<file path="config.mk">
export PLATFORM = ihp-sg13g2
export DESIGN_NAME = dsp_dry_splitter
export DESIGN_NICKNAME = d
export VERILOG_FILES = /design/src/rtl/dsp_dry_splitter.sv
export SDC_FILE = /design/constraint.sdc
export NUM_CORES = 1
export LEC_CHECK = 0
export ABC_AREA = 1
export BUFFER_PORTS_ARGS = -buffer_cell sg13g2_buf_2
export CAP_MARGIN = 20
export CORE_MARGIN = 20
export CORE_UTILIZATION = 45
export CTS_CLUSTER_SIZE = 4
export DETAILED_ROUTE_END_ITERATION = 10
export GPL_TIMING_DRIVEN = 0
export PLACE_DENSITY = 0.65
export REMOVE_ABC_BUFFERS = 1
export SLEW_MARGIN = 20
export SYNTH_ARGS = -nofsm -noshare
export SYNTH_HDL_FRONTEND = slang
export SYNTH_SLANG_ARGS = --single-unit
</file>
<file path="constraint.sdc">
create_clock -name clk_i -period 1.3 [get_ports clk_i]
set_clock_uncertainty 0.1 [all_clocks]
set_input_delay 0.325 -clock clk_i [delete_from_list [all_inputs] [get_ports clk_i]]
set_output_delay 0.325 -clock clk_i [all_outputs]
set_load 0.1 [all_outputs]
</file>
<file path="src/rtl/dsp_dry_splitter.sv">
// Wet/dry splitter: forwards each sample to the effect chain and queues a dry
// copy that is released when the matching wet sample comes back.
module dsp_dry_splitter #(
    parameter int WIDTH = 16,
    parameter int DEPTH = 8
) (
    input  logic                   clk_i,
    input  logic                   rst_n_i,
    input  logic [WIDTH-1:0]       pktIn_i,
    input  logic                   pktInChanged_i,
    input  logic                   pktWetChanged_i,
    input  logic                   clrFlags_i,
    output logic [WIDTH-1:0]       pktFx_o,
    output logic                   pktFxChanged_o,
    output logic [WIDTH-1:0]       pktDry_o,
    output logic                   pktDryPopped_o,
    output logic [$clog2(DEPTH):0] level_o,
    output logic                   overflow_o,
    output logic                   underflow_o
);

    localparam int PW = $clog2(DEPTH);
    localparam int LW = PW + 1;

    logic             run_q;
    logic [WIDTH-1:0] mem [DEPTH];
    logic [PW-1:0]    wr_ptr;
    logic [PW-1:0]    rd_ptr;
    logic [LW-1:0]    level_q;

    logic push_req;
    logic pop_req;
    logic full;
    logic empty;
    logic do_push;
    logic do_pop;
    logic ovf_set;
    logic unf_set;

    // Strobes are ignored until the edge after reset release has been seen.
    always_ff @(posedge clk_i or negedge rst_n_i) begin
        if (!rst_n_i) begin
            run_q <= 1'b0;
        end else begin
            run_q <= 1'b1;
        end
    end

    assign push_req = pktInChanged_i && run_q;
    assign pop_req  = pktWetChanged_i && run_q;
    assign full     = (level_q == LW'(DEPTH));
    assign empty    = (level_q == '0);
    assign do_pop   = pop_req && !empty;
    assign do_push  = push_req && (!full || pop_req);
    assign ovf_set  = push_req && full && !pop_req;
    assign unf_set  = pop_req && empty;

    always_ff @(posedge clk_i) begin
        if (do_push) begin
            mem[wr_ptr] <= pktIn_i;
        end
    end

    always_ff @(posedge clk_i or negedge rst_n_i) begin
        if (!rst_n_i) begin
            wr_ptr         <= '0;
            rd_ptr         <= '0;
            level_q        <= '0;
            pktFx_o        <= '0;
            pktFxChanged_o <= 1'b0;
            pktDryPopped_o <= 1'b0;
            overflow_o     <= 1'b0;
            underflow_o    <= 1'b0;
        end else begin
            pktFxChanged_o <= push_req;
            if (push_req) begin
                pktFx_o <= pktIn_i;
            end

            if (do_push) begin
                wr_ptr <= wr_ptr + PW'(1);
            end
            if (do_pop) begin
                rd_ptr <= rd_ptr + PW'(1);
            end
            pktDryPopped_o <= do_pop;

            unique case ({do_push, do_pop})
                2'b10:   level_q <= level_q + LW'(1);
                2'b01:   level_q <= level_q - LW'(1);
                default: level_q <= level_q;
            endcase

            // A new error outranks a coincident clear.
            if (ovf_set) begin
                overflow_o <= 1'b1;
            end else if (clrFlags_i) begin
                overflow_o <= 1'b0;
            end
            if (unf_set) begin
                underflow_o <= 1'b1;
            end else if (clrFlags_i) begin
                underflow_o <= 1'b0;
            end
        end
    end

    assign level_o  = level_q;
    assign pktDry_o = empty ? '0 : mem[rd_ptr];

endmodule

</file>
<file path="ihp-sg13g2_excerpts/config.mk">
# Some lines of ihp-sg13g2/config.mk
# The design's config.mk overrides what is set with ?=.
export DONT_USE_CELLS += \
sg13g2_lgcp_1 \
sg13g2_sighold \
sg13g2_slgcp_1 \
sg13g2_dfrbp_2
export IO_PLACER_V ?= Metal2
export IO_PLACER_H ?= Metal3
export MIN_ROUTING_LAYER    ?= Metal2
export MAX_ROUTING_LAYER    ?= Metal5
</file>
<file path="ihp-sg13g2_excerpts/tech.lef">
# Some lines of ihp-sg13g2/lef/sg13g2_tech.lef
LAYER Metal1
  TYPE ROUTING ;
  DIRECTION HORIZONTAL ;
  PITCH 0.42 ;
  WIDTH 0.16 ;
END Metal1
LAYER Metal2
  TYPE ROUTING ;
  DIRECTION VERTICAL ;
  PITCH 0.48 ;
  WIDTH 0.20 ;
END Metal2
LAYER Metal3
  TYPE ROUTING ;
  DIRECTION HORIZONTAL ;
  PITCH 0.42 ;
  WIDTH 0.20 ;
END Metal3
LAYER Metal4
  TYPE ROUTING ;
  DIRECTION VERTICAL ;
  PITCH 0.48 ;
  WIDTH 0.20 ;
END Metal4
LAYER Metal5
  TYPE ROUTING ;
  DIRECTION HORIZONTAL ;
  PITCH 0.42 ;
  WIDTH 0.20 ;
END Metal5
# Some lines of ihp-sg13g2/lef/sg13g2_stdcell.lef
SITE CoreSite
  CLASS CORE ;
  SIZE 0.48 BY 3.78 ;
END CoreSite
</file>
<file path="ihp-sg13g2_excerpts/setRC.tcl">
# Some lines of ihp-sg13g2/setRC.tcl
# kohm/um and pF/um, for estimates until the routed wires are extracted.
set_layer_rc -layer Metal2 -resistance 2.53519E-03 -capacitance 1.69121E-04
set_layer_rc -layer Metal3 -resistance 1.54329E-03 -capacitance 1.82832E-04
set_layer_rc -layer Metal4 -resistance 6.31424E-04 -capacitance 1.66454E-04
set_layer_rc -layer Metal5 -resistance 6.84051E-04 -capacitance 8.57431E-05
set_wire_rc -signal -resistance 2.07259E-03 -capacitance 1.73072E-04
set_wire_rc -clock -resistance 2.48603E-03 -capacitance 1.44812E-04
</file>
<file path="ihp-sg13g2_excerpts/cells.lib">
/* Parts of the Liberty data used for synthesis and timing (excerpt, values as in the source).
   Cells: for some kinds of gate, the type with the most total area after synthesis (run 1). It also
   covers part of the worst setup path after layout (run 1). Delay tables are given for some arcs of
   that path, cut to the rows and columns near its slews and loads. Where several tables fit an
   arc's edges, the slowest sets its delay; tables that set no delay on this path are left out.
   Other cells, attributes and tables are omitted. */
/* ihp-sg13g2/lib/sg13g2_stdcell_typ_1p20V_25C.lib */
library (sg13g2_stdcell_typ_1p20V_25C) {
  delay_model : table_lookup;
  capacitive_load_unit (1,pf);
  leakage_power_unit : "1pW";
  time_unit : "1ns";
  voltage_unit : "1V";
  nom_temperature : 25;
  nom_voltage : 1.2;
  operating_conditions (sg13g2_stdcell_typ_1p20V_25C) {
    process : 1;
    temperature : 25;
    voltage : 1.2;
  }
  lu_table_template (TIMING_DELAY_7x7ds1) {
    variable_1 : input_net_transition;
    variable_2 : total_output_net_capacitance;
  }
  cell (sg13g2_a22oi_1) {
    area : 10.8486;
    pin (Y) {
      direction : "output";
      function : "!((A1*A2)+(B1*B2))";
      max_capacitance : 0.3;
      timing () {
        related_pin : "B1";
        timing_sense : negative_unate;
        timing_type : combinational;
        when : "(A1 * !A2)";
        cell_fall (TIMING_DELAY_7x7ds1) {
          index_1 ("0.0186, 0.0966, 0.174");
          index_2 ("0.001, 0.0234, 0.039");
          values ( \
            "0.0392895, 0.132523, 0.196442", \
            "0.0650739, 0.169775, 0.234439", \
            "0.0807496, 0.201356, 0.269038" \
          );
        }
      }
    }
    pin (A1) {
      direction : "input";
      capacitance : 0.00310361;
      rise_capacitance : 0.00308057;
      fall_capacitance : 0.00312665;
    }
    pin (A2) {
      direction : "input";
      capacitance : 0.00309569;
      rise_capacitance : 0.00314706;
      fall_capacitance : 0.00304433;
    }
    pin (B1) {
      direction : "input";
      capacitance : 0.00303787;
      rise_capacitance : 0.00317505;
      fall_capacitance : 0.0029007;
    }
    pin (B2) {
      direction : "input";
      capacitance : 0.00301539;
      rise_capacitance : 0.00307879;
      fall_capacitance : 0.002952;
    }
  }
  cell (sg13g2_and3_2) {
    area : 12.7008;
    pin (X) {
      direction : "output";
      function : "(A*B*C)";
      max_capacitance : 0.6;
      timing () {
        related_pin : "B";
        timing_sense : positive_unate;
        timing_type : combinational;
        cell_rise (TIMING_DELAY_7x7ds1) {
          index_1 ("0.0186, 0.0966");
          index_2 ("0.001, 0.0468");
          values ( \
            "0.121094, 0.210044", \
            "0.153584, 0.242931" \
          );
        }
      }
    }
    pin (A) {
      direction : "input";
      capacitance : 0.00255446;
      rise_capacitance : 0.00255073;
      fall_capacitance : 0.00255819;
    }
    pin (B) {
      direction : "input";
      capacitance : 0.00252396;
      rise_capacitance : 0.00257083;
      fall_capacitance : 0.00247709;
    }
    pin (C) {
      direction : "input";
      capacitance : 0.00252784;
      rise_capacitance : 0.00258596;
      fall_capacitance : 0.00246972;
    }
  }
  cell (sg13g2_buf_16) {
    area : 45.36;
    pin (X) {
      direction : "output";
      function : "A";
      max_capacitance : 4.8;
      timing () {
        related_pin : "A";
        timing_sense : positive_unate;
        timing_type : combinational;
        cell_rise (TIMING_DELAY_7x7ds1) {
          index_1 ("0.0186, 0.0966");
          index_2 ("0.001, 0.3744");
          values ( \
            "0.0559696, 0.129942", \
            "0.09361, 0.168776" \
          );
        }
      }
    }
    pin (A) {
      direction : "input";
      capacitance : 0.0170499;
      rise_capacitance : 0.0173358;
      fall_capacitance : 0.016764;
    }
  }
  cell (sg13g2_buf_8) {
    area : 23.5872;
    cell_leakage_power : 692.69;
    pin (X) {
      direction : "output";
      function : "A";
      max_capacitance : 2.4;
      timing () {
        related_pin : "A";
        timing_sense : positive_unate;
        timing_type : combinational;
        cell_fall (TIMING_DELAY_7x7ds1) {
          index_1 ("0.0186, 0.0966");
          index_2 ("0.001, 0.1872, 0.312");
          values ( \
            "0.0630408, 0.128584, 0.164302", \
            "0.100198, 0.166951, 0.202729" \
          );
        }
      }
    }
    pin (A) {
      direction : "input";
      capacitance : 0.00856578;
      rise_capacitance : 0.00870885;
      fall_capacitance : 0.00842272;
    }
  }
  cell (sg13g2_dfrbpq_1) {
    area : 48.9888;
    cell_leakage_power : 510.516;
    pin (Q) {
      direction : "output";
      function : "IQ";
      max_capacitance : 0.3;
    }
    pin (CLK) {
      direction : "input";
      capacitance : 0.00276968;
      rise_capacitance : 0.00296935;
      fall_capacitance : 0.00253673;
    }
    pin (D) {
      direction : "input";
      capacitance : 0.00141962;
      rise_capacitance : 0.00140953;
      fall_capacitance : 0.00142972;
    }
    pin (RESET_B) {
      direction : "input";
      capacitance : 0.00508666;
      rise_capacitance : 0.00509659;
      fall_capacitance : 0.00507838;
    }
    ff (IQ,IQN) {
      clear : "RESET_B'";
      clocked_on : "CLK";
      next_state : "D";
    }
  }
  cell (sg13g2_dfrbpq_2) {
    area : 50.8032;
    pin (Q) {
      direction : "output";
      function : "IQ";
      max_capacitance : 0.6;
      timing () {
        related_pin : "CLK";
        timing_sense : non_unate;
        timing_type : rising_edge;
        cell_rise (TIMING_DELAY_7x7ds1) {
          index_1 ("0.0186, 0.0966");
          index_2 ("0.001, 0.0468");
          values ( \
            "0.167479, 0.239245", \
            "0.205028, 0.276785" \
          );
        }
      }
    }
    pin (CLK) {
      direction : "input";
      capacitance : 0.00277906;
      rise_capacitance : 0.00297907;
      fall_capacitance : 0.00254571;
    }
    pin (D) {
      direction : "input";
      capacitance : 0.00142328;
      rise_capacitance : 0.00141333;
      fall_capacitance : 0.00143324;
    }
    pin (RESET_B) {
      direction : "input";
      capacitance : 0.00513072;
      rise_capacitance : 0.00514108;
      fall_capacitance : 0.00512209;
    }
    ff (IQ,IQN) {
      clear : "RESET_B'";
      clocked_on : "CLK";
      next_state : "D";
    }
  }
  cell (sg13g2_inv_8) {
    area : 18.144;
    pin (Y) {
      direction : "output";
      function : "!(A)";
      max_capacitance : 2.4;
      timing () {
        related_pin : "A";
        timing_sense : negative_unate;
        timing_type : combinational;
        cell_rise (TIMING_DELAY_7x7ds1) {
          index_1 ("0.0186, 0.0966");
          index_2 ("0.001, 0.1872, 0.312");
          values ( \
            "0.0163317, 0.0846279, 0.12808", \
            "0.0300496, 0.127015, 0.172225" \
          );
        }
      }
    }
    pin (A) {
      direction : "input";
      capacitance : 0.0224507;
      rise_capacitance : 0.0228521;
      fall_capacitance : 0.0220493;
    }
  }
  cell (sg13g2_nand2_1) {
    area : 7.2576;
    cell_leakage_power : 81.2456;
    pin (Y) {
      direction : "output";
      function : "!(A*B)";
      max_capacitance : 0.3;
    }
    pin (A) {
      direction : "input";
      capacitance : 0.00288593;
      rise_capacitance : 0.00292764;
      fall_capacitance : 0.00284422;
    }
    pin (B) {
      direction : "input";
      capacitance : 0.00297812;
      rise_capacitance : 0.00309603;
      fall_capacitance : 0.0028602;
    }
  }
  cell (sg13g2_nand3_1) {
    area : 9.072;
    pin (Y) {
      direction : "output";
      function : "!(A*B*C)";
      max_capacitance : 0.3;
      timing () {
        related_pin : "C";
        timing_sense : negative_unate;
        timing_type : combinational;
        cell_rise (TIMING_DELAY_7x7ds1) {
          index_1 ("0.0186, 0.0966");
          index_2 ("0.001, 0.0234, 0.039");
          values ( \
            "0.0313866, 0.0958941, 0.139441", \
            "0.0617536, 0.139592, 0.184045" \
          );
        }
      }
    }
    pin (A) {
      direction : "input";
      capacitance : 0.00287977;
      rise_capacitance : 0.00291574;
      fall_capacitance : 0.0028438;
    }
    pin (B) {
      direction : "input";
      capacitance : 0.00300949;
      rise_capacitance : 0.00311491;
      fall_capacitance : 0.00290407;
    }
    pin (C) {
      direction : "input";
      capacitance : 0.00297917;
      rise_capacitance : 0.00310025;
      fall_capacitance : 0.00285809;
    }
  }
  cell (sg13g2_o21ai_1) {
    area : 9.072;
    cell_leakage_power : 126.64;
    pin (Y) {
      direction : "output";
      function : "!((A1+A2)*B1)";
      max_capacitance : 0.3;
    }
    pin (A1) {
      direction : "input";
      capacitance : 0.00337155;
      rise_capacitance : 0.00346418;
      fall_capacitance : 0.00327892;
    }
    pin (A2) {
      direction : "input";
      capacitance : 0.0033406;
      rise_capacitance : 0.00352754;
      fall_capacitance : 0.00315366;
    }
    pin (B1) {
      direction : "input";
      capacitance : 0.00320963;
      rise_capacitance : 0.00329962;
      fall_capacitance : 0.00311964;
    }
  }
}
</file>
Cells and area after synthesis (run 1), for the excerpt's cell types
{"cell_type": "dfrbpq_1", "n": 159, "total_area_um2": 7789.2}
{"cell_type": "o21ai_1", "n": 149, "total_area_um2": 1351.7}
{"cell_type": "nand2_1", "n": 145, "total_area_um2": 1052.4}
{"cell_type": "nand3_1", "n": 69, "total_area_um2": 626.0}
{"cell_type": "buf_8", "n": 12, "total_area_um2": 283.0}
{"cell_type": "buf_16", "n": 4, "total_area_um2": 181.4}
{"cell_type": "a22oi_1", "n": 16, "total_area_um2": 173.6}
{"cell_type": "inv_8", "n": 1, "total_area_um2": 18.1}
{"cell_type": "other types (18)", "n": 235, "total_area_um2": 2206.3}
{"cell_type": "all cells", "n": 790, "total_area_um2": 13681.8}

Slew, load and delay along the final worst setup path (run 1)
With extracted wires. A load is pins plus wire; the timer also models wire resistance, so a delay can differ from the table's value at that load.
{"block": "layout_path_start", "path_type": "register to output", "launch_clk_at_ns": 0.3734}
{"cell_type": "dfrbpq_2", "pins": "CLK->Q", "edge_in_out": "rise->rise", "input_wire_delay_ns": 0.0000, "input_slew_ns": 0.0287, "load_pF": 0.0250, "arc_delay_ns": 0.2096, "t_out_ns": 0.5830}
{"cell_type": "buf_1", "pins": "A->X", "edge_in_out": "rise->rise", "input_wire_delay_ns": 0.0002, "input_slew_ns": 0.0623, "load_pF": 0.0225, "arc_delay_ns": 0.1312, "t_out_ns": 0.7144}
{"cell_type": "nand2_2", "pins": "B->Y", "edge_in_out": "rise->fall", "input_wire_delay_ns": 0.0007, "input_slew_ns": 0.0989, "load_pF": 0.0207, "arc_delay_ns": 0.1063, "t_out_ns": 0.8214}
{"cell_type": "buf_8", "pins": "A->X", "edge_in_out": "fall->fall", "input_wire_delay_ns": 0.0003, "input_slew_ns": 0.0775, "load_pF": 0.0233, "arc_delay_ns": 0.0990, "t_out_ns": 0.9207}
{"cell_type": "inv_8", "pins": "A->Y", "edge_in_out": "fall->rise", "input_wire_delay_ns": 0.0002, "input_slew_ns": 0.0258, "load_pF": 0.0480, "arc_delay_ns": 0.0350, "t_out_ns": 0.9559}
{"cell_type": "buf_16", "pins": "A->X", "edge_in_out": "rise->rise", "input_wire_delay_ns": 0.0011, "input_slew_ns": 0.0320, "load_pF": 0.0604, "arc_delay_ns": 0.0738, "t_out_ns": 1.0308}
{"cell_type": "buf_16", "pins": "A->X", "edge_in_out": "rise->rise", "input_wire_delay_ns": 0.0019, "input_slew_ns": 0.0287, "load_pF": 0.0491, "arc_delay_ns": 0.0700, "t_out_ns": 1.1027}
{"cell_type": "a22oi_1", "pins": "B1->Y", "edge_in_out": "rise->fall", "input_wire_delay_ns": 0.0019, "input_slew_ns": 0.0260, "load_pF": 0.0050, "arc_delay_ns": 0.0587, "t_out_ns": 1.1633}
{"cell_type": "nand3_1", "pins": "C->Y", "edge_in_out": "fall->rise", "input_wire_delay_ns": 0.0000, "input_slew_ns": 0.0591, "load_pF": 0.0059, "arc_delay_ns": 0.0628, "t_out_ns": 1.2262}
{"cell_type": "and3_2", "pins": "B->X", "edge_in_out": "rise->rise", "input_wire_delay_ns": 0.0001, "input_slew_ns": 0.0705, "load_pF": 0.0241, "arc_delay_ns": 0.1874, "t_out_ns": 1.4137}
{"cell_type": "buf_16", "pins": "A->X", "edge_in_out": "rise->rise", "input_wire_delay_ns": 0.0006, "input_slew_ns": 0.0731, "load_pF": 0.1032, "arc_delay_ns": 0.1020, "t_out_ns": 1.5162}
{"block": "layout_capture", "arrival_time_ns": 1.5178, "required_time_ns": 0.8750, "setup_slack_ns": -0.6428}

==> results of run 1 <==
==> final cells by class <==
cell class                      instances  area [um^2]
Multi-Input combinational cell        543         5180
Timing Repair Buffer                  252         4242
Fill cell                            1333         9644
Tie cell                              129        936.2
Clock buffer                           49         1504
Sequential cell                       159         7804
Clock inverter                          1        5.443
Inverter                               32        241.3
==> power breakdown <==
group | internal, mW | switching [mW] | total (mW)
combinational | 4.67 | 5.68 | 10.3
sequential | 9.44 | 0.873 | 10.3
clock | 3.65 | 1.69 | 5.34
==> critical path: cells and delay by family (launching register included) <==
kind / cells / cell delay (ps)
AO/OA/AOI/OAI: 1 / 60
flip-flops: 1 / 210
buffers and inverters: 6 / 500
AND/OR/NAND/NOR: 3 / 360
==> through the flow <==
stage | total power [mW] | instance area, um^2
floorplan | 15.20 | 13780
global placement | 16.81 | 14330
detailed placement | 17.24 | 15050
CTS | 24.74 | 18220
global route | 27.02 | 19910
finish | 26.00 | 19910
==> cell usage in the layout (no fill, tap or decap) <==
master and instances:
a21oi_1 16, a21oi_2 3, a22oi_1 16, and3_1 13
and3_2 3, buf_1 82, buf_16 50, buf_2 71
buf_4 8, buf_8 90, dfrbpq_1 151, dfrbpq_2 8
inv_1 27, inv_16 1, inv_2 1, inv_4 2
inv_8 2, nand2_1 71, nand2_2 112, nand2b_1 68
nand3_1 69, nand4_1 2, nor2_1 2, nor2_2 7
nor2b_2 2, nor3_2 1, o21ai_1 149, tiehi 129
xnor2_1 7, xor2_1 2
==> path summary, 6_finish.rpt <==
kind	from	to	cells after the start
max	rd_ptr[1]	pktDry_o[7]	10
min	pktIn_i[13]	mem[1][13]	3
max reg2reg	level_o[2]	level_o[2]	12
min reg2reg	mem[1][3]	mem[1][3]	2
max in group asynchronous	rst_n_i	level_o[0]	4
min in group asynchronous	rst_n_i	pktFx_o[8]	1
==> timing repair <==
| action | CTS | global route |
|---|---|---|
| setup endpoints to repair | 164 | 146 |
| resized for setup | 213 | 181 |
| setup buffers | 69 | 57 |
| pin swaps | 29 | 31 |
==> logic make-up after synthesis <==
| kind of cell | synth area share (%) |
|---|---|
| and+or+nand+nor | 22.23 |
| other | 0.05305 |
| xor gates and xnor gates | 0.9548 |
| AOI/OAI and AO/OA | 12.41 |
| DFF | 56.93 |
| buffers and inverters | 7.426 |
==> sequential cells by signal (all words and copies together) (netlist names) <==
signal / cells
run_q: 1
pktFx_o: 16
pktDryPopped_o: 1
wr_ptr: 3
rd_ptr: 3
mem: 128
overflow_o: 1
underflow_o: 1
pktFxChanged_o: 1
level_o: 4
==> per-layer routing <==
metal   up-vias  GRT usage, %
Metal1     3380             -
Metal2     3101         22.45
Metal3      241         14.04
Metal4        2        0.5247
Metal5        -       0.05356
==> run_results.csv, run 1 <==
group,metric,value,unit
timing,holdWs,48.05,ps
setup_path,start_kind,"register",
clock_network,tritoncts,"done",
setup_path,cpMostUsedCell,"buf_16",
die,ioPinCount,61,
detailed_routing,top_layer_used,"Metal5",
place,io_buffers,60,
place,dp_cells,1022,
detailed_routing,drt_first_pass_iters,7,
place,preCtsSetupSlack,-1178,ps
grt,antenna_found_initial,0,
timing,relSlewSlack,87.44,%
grt,track_usage,9.021,%
clock_network,cts_made_buffers,49,
detailed_routing,metal2Wirelength,18200,um
clock_network,root_buffer,"buf_8",
synthesis,avgSynthCellArea,17.32,um^2
timing,setup-violations-final,142,
setup_path,required,880,ps
min_path,min_path_type,"input pin to register",
detailed_routing,drt_iter0_drc,348,
clock_network,cts_max_level,5,
setup_path,setup.worst_path.class,"register to output pin",
layout,layout-area-overhead-vs-synth,45.54,%
detailed_routing,avgViaCountPerCell,5.772,
timing,finalHoldViolCount,0,
timing,fin_crit_sh,149.4,%
timing,fin_crit,1943,ps
setup_path,worstPathArrival,1520,ps
layout,fin_nets,1187,
synthesis,yosysMostFrequentCell,"dfrbpq_1",
timing,fin_ws,-642.8,ps
detailed_routing,drc,0,
synthesis,synth_area,13680,um^2
clock_network,cts.path.max_buffers,3,
synthesis,seq_area_frac_synth,56.93,%
timing,worst_pin_slew,315.0,ps
detailed_routing,vias,6724,
detailed_routing,detail-route-antenna-nets,0,
setup_path,critical-path-slowest-cell,"dfrbpq_2",
setup_path,r2r_slack,-310,ps
grt,grt_pass1_wl,45860,um
die,die_area,45950,um^2
timing,rsz0062_at_grt,"true",
timing,maxSlewViolCount,0,
timing,fin_tns_setup,-18250,ps
pwr,powerDensity,1306,nW/um^2
place,post-dp-hpwl,21220,um
outcome,violations,"fanout limit, setup timing",
pwr,p_leak,802.4,nW
clock_network,hold_buffers,0,
synthesis,ys.flop_type,"dfrbpq_1",
timing,drv_fanout,1,
synthesis,yosys-top-cells-area,"dfrbpq_1 (57%), o21ai_1 (9.9%), nand2_1 (7.7%), nand3_1 (4.6%), nand2b_1 (4.5%)",
synthesis,synth_cell_type_count,26,
detailed_routing,dr_wl_metal3,13840,um
die,start_util,46.29,%
job,maxCapViolations,0,
synthesis,yosysTopAreaCellShare,56.93,%
setup_path,path_cells,"buf_1 -> nand2_2 -> buf_8 -> inv_8 -> buf_16 -> buf_16 -> a22oi_1 -> nand3_1 -> and3_2 -> buf_16",
timing,fmax,0.5147,GHz
place,gp_congestion,0.4845,
layout,antennaDiodeCount,0,
clock_network,insertion_delay,370,ps
grt,grt_overflow_total,0,
clock_network,cts.sinks,159,
synthesis,ys.warnings.count,1,
outcome,outcome,"finished with violations",
setup_path,slowest_delay,210,ps
synthesis,yosys.area.top_type,"dfrbpq_1",
detailed_routing,avgRoutedWirePerCell,29.11,um
grt,grt_max_degree,17,
clock_network,path_clk_slew,30,ps
layout,instances_no_fill,1165,
die,num_rows,45,
setup_path,worstPathMaxFanout,8,
detailed_routing,wl_metal4,1845,um
pwr,ir_drop,17.00,mV
layout,final_core_util,67.37,%
setup_path,end_kind,"output pin",
die,design.core.area,29560,um^2
synthesis,ys_ff_latch,159,
die,die_h,214.4,um
detailed_routing,routed_wl,33910,um
die,n_tap_cell,0,
grt,grt_pass1_vias,6418,
layout,drive_gt1_share,30.99,%
die,die_width,214.4,um
synthesis,postSynthCellCount,790,
synthesis,synthTopCellsByCount,"dfrbpq_1 (159), o21ai_1 (149), nand2_1 (145)",
Power figures use the tool's default switching activity.
==> inputs of run 2 (changes only) <==
--- a/config.mk
+++ b/config.mk
@@ -13,6 +13,7 @@
 export CTS_CLUSTER_SIZE = 4
 export DETAILED_ROUTE_END_ITERATION = 10
 export GPL_TIMING_DRIVEN = 0
+export HOLD_SLACK_MARGIN = 0.05
 export PLACE_DENSITY = 0.65
 export REMOVE_ABC_BUFFERS = 1
 export SLEW_MARGIN = 20
==> run 2 against run 1 <==
Cell count rose by 0.77%. Routed wire length rose by 0.17%. Maximum frequency rose by 1.4%. Clock-buffer cell count did not move. Total power fell by 0.29%. Sequential power barely moved. Die area did not move. First-iteration DRC count rose by 13%. The flow still finishes with violations (fanout limit, setup timing). Via count rose by 1.1%. Global-route usage barely moved. Register-to-register slack improved by 70 ps.
==> run_results.csv, run 2 (same netlist as run 1, synthesis figures left out) <==
group,metric,value,unit
layout,largest-register,"mem",
place,io_buffers,60,
pwr,p_total,25.92,mW
layout,layout-area-overhead-vs-synth,46.53,%
layout,drive_gt1_share,30.32,%
die,die_area,45950,um^2
timing,relSlewSlack,87.59,%
timing,drv_fanout,1,
setup_path,critical-path-slowest-cell,"dfrbpq_2",
detailed_routing,avgViaCountPerCell,5.790,
detailed_routing,routed_wl,33970,um
die,die_width,214.4,um
outcome,outcome,"finished with violations",
detailed_routing,metal2Wirelength,17930,um
die,start_util,46.29,%
timing,rsz0062_at_grt,"true",
timing,fin_crit_sh,147.4,%
clock_network,cts_made_buffers,49,
place,post-dp-hpwl,21220,um
pwr,power.switching,8.214,mW
grt,grt_overflow_total,0,
detailed_routing,dr_wl_metal3,13720,um
grt,antenna_found_initial,0,
job,maxCapViolations,0,
setup_path,end_kind,"output pin",
setup_path,setup.worst_path.class,"register to output pin",
die,design.core.area,29560,um^2
min_path,min_path_type,"input pin to register",
die,die_h,214.4,um
clock_network,cts_max_level,5,
layout,final_cell_mix,"dfrbpq_1 (151), o21ai_1 (149), tiehi (129), nand2_2 (112), buf_8 (88)",
pwr,ir_drop,14.71,mV
timing,setup-violations-final,140,
setup_path,slowest_delay,190,ps
setup_path,path_cells,"buf_8 -> buf_16 -> nand2_2 -> buf_8 -> inv_8 -> buf_16 -> buf_16 -> a22oi_1 -> nand3_1 -> and3_2 -> buf_16",
clock_network,path_clk_slew,30,ps
timing,fin_ws,-615.9,ps
layout,fin_nets,1196,
clock_network,cts.sinks,159,
outcome,violations,"fanout limit, setup timing",
pwr,switching_share,31.68,%
setup_path,cpMostUsedCell,"buf_16",
timing,finalHoldViolCount,0,
detailed_routing,wl_metal4,2274,um
setup_path,start_kind,"register",
setup_path,worstPathArrival,1490,ps
detailed_routing,avgRoutedWirePerCell,28.94,um
grt,grt_max_degree,17,
clock_network,cts.path.max_buffers,3,
die,num_rows,45,
detailed_routing,drt_iter0_drc,394,
die,ioPinCount,61,
die,n_tap_cell,0,
detailed_routing,detail-route-antenna-nets,0,
timing,fmax,0.5219,GHz
min_path,worst_hold_startpoint,"pktIn_i[3]",
setup_path,reg2reg_from,"level_o[2]",
layout,mostFrequentLayoutCell,"dfrbpq_1",
timing,maxSlewViolCount,0,
layout,antennaDiodeCount,0,
detailed_routing,drc,0,
setup_path,cp-startpoint,"rd_ptr[0]",
grt,grt_pass1_vias,6452,
layout,largest_reg_flops,128,
clock_network,root_buffer,"buf_8",
timing,worst_pin_slew,311.1,ps
pwr,p_int,17.71,mW
grt,grt_pass1_wl,45990,um
setup_path,worstPathMaxFanout,8,
setup_path,required,880,ps
pwr,p_leak,797.2,nW
clock_network,insertion_delay,370,ps
pwr,seqPwrFrac,39.7,%
pwr,powerDensity,1293,nW/um^2
detailed_routing,drt_first_pass_iters,4,
detailed_routing,vias,6797,
clock_network,tritoncts,"done",
place,gp_congestion,0.4845,
pwr,pwr-share-clk,20.6,%
pwr,combPwrFrac,39.7,%
timing,fin_crit,1916,ps
grt,track_usage,9.040,%
place,preCtsSetupSlack,-1178,ps
## run 2: layer usage
metal	global-route usage (%)	part of all wire, %
Metal4	0.4567	6.7
Metal5	0	0.15
Metal2	22.56	53
Metal3	14.12	40
## run 2: final cells by class
cell class                 count  area, um^2
fill                        1317        9507
sequential                   159        7804
multi-input combinational    543        5180
timing repair buffer         261        4378
clock buffer                  49        1504
tie                          129       936.2
inverter                      32       241.3
clock inverter                 1       5.443
## run 2: final timing paths
path / endpoint / slack (ps) / cells after the start
min in group asynchronous: pktFx_o[8] / 90 / 1
max reg2reg: level_o[2] / -240 / 12
max in group asynchronous: level_o[3] / 180 / 4
max: pktDry_o[7] / -620 / 11
min: mem[0][3] / 60 / 3
min reg2reg: mem[0][0] / 180 / 2
## run 2: timing repair
action | 4_1_cts | 5_1_grt
pin swaps | 29 | 30
endpoints found under the hold margin | 12 | 1
resized for setup | 213 | 174
setup endpoints to repair | 164 | 147
hold buffers | 11 | 1
setup buffers | 69 | 54
## run 2: metrics by stage
stage / hold slack [ps] / TNS, ps / util (%) / area [um^2] / instances
2_1_floorplan: 165.7 / -76860 / - / 13780 / 863
3_3_place_gp: 174.7 / -179950 / 48.48 / 14330 / 923
3_5_place_dp: 178.9 / -129300 / 50.91 / 15050 / 1022
4_1_cts: 52.94 / -9103 / 62.27 / 18400 / 1130
5_1_grt: 54.75 / -26160 / 67.83 / 20050 / 1174
6_report: 56.79 / -16960 / 67.83 / 20050 / 1174
## run 2: critical path, delay by kind of cell (launching register included)
kind,cells,cell delay (ps)
flip-flops,1,190
buffers and inverters,7,520
AND/OR/NAND/NOR,3,310
AO/OA/AOI/OAI,1,80
## run 2: power groups by stage
stage	clock, mW	sequential, mW	combinational [mW]
after global routing	5.62	10.4	10.9
after detailed placement	0	10.2	7.07
after global placement	0	10.3	6.48
after floorplan	0	10.5	4.69
final	5.34	10.3	10.3
after CTS	5.34	10.1	9.27
==> inputs of run 3 (changes only) <==
--- a/config.mk
+++ b/config.mk
@@ -9,13 +9,13 @@
 export BUFFER_PORTS_ARGS = -buffer_cell sg13g2_buf_2
 export CAP_MARGIN = 20
 export CORE_MARGIN = 20
-export CORE_UTILIZATION = 45
+export CORE_UTILIZATION = 55
+export CTS_BUF_LIST = sg13g2_buf_2
 export CTS_CLUSTER_SIZE = 4
 export DETAILED_ROUTE_END_ITERATION = 10
 export GPL_TIMING_DRIVEN = 0
 export HOLD_SLACK_MARGIN = 0.05
-export PLACE_DENSITY = 0.65
-export REMOVE_ABC_BUFFERS = 1
+export PLACE_DENSITY = 0.78
 export SLEW_MARGIN = 20
 export SYNTH_ARGS = -nofsm -noshare
 export SYNTH_HDL_FRONTEND = slang
==> run 3 against run 2 <==
Largest cell class unchanged. Critical endpoint is now pktDry_o[2]. Critical path type unchanged. Non-clock buffer count grew 18. Register-to-register slack lost 180 ps. Hold slack gained 41 ps. Largest power group is now combinational logic. The flow still finishes with violations (fanout limit, setup timing).
==> run_results.csv, run 3 (same netlist as run 1, synthesis figures left out) <==
group,metric,value,unit
pwr,pwr-share-clk,8.5,%
setup_path,path_cells,"inv_4 -> nor2_2 -> buf_8 -> buf_16 -> a22oi_1 -> nand3_1 -> and3_2 -> buf_16",
die,die_area,39100,um^2
layout,largest_reg_flops,128,
timing,fin_ws,-828.0,ps
die,n_tap_cell,0,
layout,largest-register,"mem",
setup_path,r2r_end,"mem[2][8]",
timing,fmax,0.4699,GHz
layout,final_cell_mix,"o21ai_1 (149), dfrbpq_1 (149), tiehi (129), nand2_2 (105), buf_8 (96)",
setup_path,reg2reg_from,"level_o[0]",
clock_network,cts.path.max_buffers,3,
pwr,power.switching,8.828,mW
setup_path,critical-path-slowest-cell,"dfrbpq_2",
timing,finalHoldViolCount,0,
die,die_h,197.7,um
detailed_routing,avgRoutedWirePerCell,37.64,um
clock_network,insertion_delay,470,ps
pwr,p_int,15.78,mW
clock_network,root_buffer,"buf_2",
outcome,violations,"fanout limit, setup timing",
setup_path,end_kind,"output pin",
setup_path,crit_buf_inv,4,
layout,antennaDiodeCount,0,
die,ioPinCount,61,
outcome,outcome,"finished with violations",
setup_path,worstPathMaxFanout,8,
pwr,powerDensity,1200,nW/um^2
timing,worst_pin_slew,337.2,ps
die,design.core.area,24400,um^2
setup_path,required,880,ps
place,gp_congestion,0.5134,
detailed_routing,avgViaCountPerCell,6.736,
grt,top_usage_layer,"Metal2",
setup_path,cpMostUsedCell,"buf_16",
detailed_routing,wl_metal4,7135,um
timing,rsz0062_at_grt,"true",
setup_path,start_kind,"register",
place,io_buffers,60,
job,maxCapViolations,0,
timing,drv_fanout,1,
pwr,seqPwrFrac,42.2,%
layout,layout-area-overhead-vs-synth,49.91,%
timing,fin_tns_setup,-52880,ps
detailed_routing,vias,8029,
setup_path,worstPathArrival,1700,ps
setup_path,r2r_slack,-420,ps
detailed_routing,metal2Wirelength,21740,um
place,post-dp-hpwl,23730,um
grt,grt_overflow_total,0,
clock_network,cts_max_level,5,
layout,drive_gt1_share,33.64,%
pwr,switching_share,35.87,%
die,die_width,197.7,um
min_path,whs_path_depth,5,
grt,antenna_found_initial,0,
pwr,ir_drop,24.29,mV
layout,fin_nets,1214,
setup_path,reg2regPathDepth,13,
detailed_routing,routed_wl,44860,um
detailed_routing,detail-route-antenna-nets,0,
clock_network,tritoncts,"done",
timing,relSlewSlack,86.55,%
grt,grt_pass1_vias,6967,
detailed_routing,drt_iter0_drc,1041,
pwr,p_leak,491.0,nW
detailed_routing,drc,0,
min_path,worst_hold_startpoint,"pktWetChanged_i",
setup_path,setup.worst_path.class,"register to output pin",
timing,fin_crit_sh,163.7,%
setup_path,slowest_delay,260,ps
clock_network,cts.sinks,159,
die,num_rows,41,
timing,setup-violations-final,157,
grt,globalRoutemetal2Util,32.59,%
grt,grtUsagemetal4,0.9017,%
timing,holdWs,97.56,ps
min_path,min_path_type,"input pin to register",
pwr,combPwrFrac,49.3,%
grt,grt_pass1_wl,53400,um
clock_network,path_clk_slew,90,ps
layout,final_core_util,84.06,%
setup_path,crit_family,"simple AND/OR/NAND/NOR gates",
grt,track_usage,12.33,%
detailed_routing,dr_wl_metal3,15920,um
clock_network,cts_made_buffers,49,
min_path,holdPathEnd,"rd_ptr[0]",
place,preCtsSetupSlack,-722.1,ps
grt,grt_max_degree,17,
detailed_routing,drt_first_pass_iters,5,
timing,maxSlewViolCount,0,
grt,grt_util_metal3,17.64,%
timing,fin_crit,2128,ps
die,start_util,56.08,%
run 3: cell count changes in the layout (fill, tap and decap cells not counted), moves of 4 or more:
cell	previous run	this run
buf_1	84	61
buf_2	68	85
and3_2	3	16
nand2_2	112	105
buf_8	88	96
a21oi_2	3	7
and3_1	13	0
a21oi_1	16	12
buf_4	8	14
dlygate4sd3_1	12	20
nand2_1	71	78
run 3: cell type report:
type,instances,area [um^2]
inverters,32,230.4
clock buffers,49,444.5
clock inverters,1,5.443
fillers,714,3888
plain buffers,51,1145
multi-input cells,543,5166
flip-flops and latches,159,7807
tie cells,129,936.2
repair buffers,228,4777
run 3: worst register-to-register path, stage delays in order (launching register included):
cell and delay (ps):
dfrbpq_2 250, buf_2 100, buf_8 80, inv_8 20, nand4_1 60, nand2_2 80
buf_1 100, buf_2 90, nor3_2 130, nand2_2 170, buf_4 130, buf_8 80
buf_16 80, o21ai_1 110
run 3: routing by layer:
layer / vias up / share of wire (%)
Metal1: 3435 / -
Metal4: 18 / 16
Metal3: 757 / 35
Metal5: - / 0.16
Metal2: 3819 / 48
run 3: timing repair:
item                                    CTS  global route
pin swaps                                24            27
endpoints found under the setup margin  139           176
setup buffers                            66            29
endpoints found under the hold margin    13             7
gates resized for setup                 294           152
hold buffers                             13             7
run 3: power by group through the flow:
stage	Combinational [mW]	Sequential [mW]	Clock (mW)
6_report	12.1	10.4	2.10
5_1_grt	12.6	10.5	2.24
4_1_cts	10.5	10.1	1.91
3_5_place_dp	7.83	10.2	0
3_3_place_gp	7.48	10.1	0
2_1_floorplan	5.49	10.4	0
run 3: worst max-delay path by stage:
stage                               to  slack, ps  depth (start not counted)  startpoint
after global placement    pktDry_o[12]       -340                          6   rd_ptr[1]
after floorplan              mem[3][0]        -60                          9  level_o[1]
after global routing       pktDry_o[2]       -910                          8   rd_ptr[1]
final                      pktDry_o[2]       -830                          8   rd_ptr[1]
after CTS                  pktDry_o[2]       -700                          8   rd_ptr[0]
after detailed placement   pktDry_o[1]       -720                          9   rd_ptr[0]
run 3: stage by stage:
| stage | total power, mW | cell area, um^2 | cells |
|---|---|---|---|
| 2_1_floorplan | 15.93 | 14850 | 918 |
| 3_3_place_gp | 17.62 | 15400 | 978 |
| 3_5_place_dp | 18.03 | 15910 | 1048 |
| 4_1_cts | 22.52 | 19230 | 1175 |
| 5_1_grt | 25.32 | 20510 | 1192 |
| 6_report | 24.61 | 20510 | 1192 |
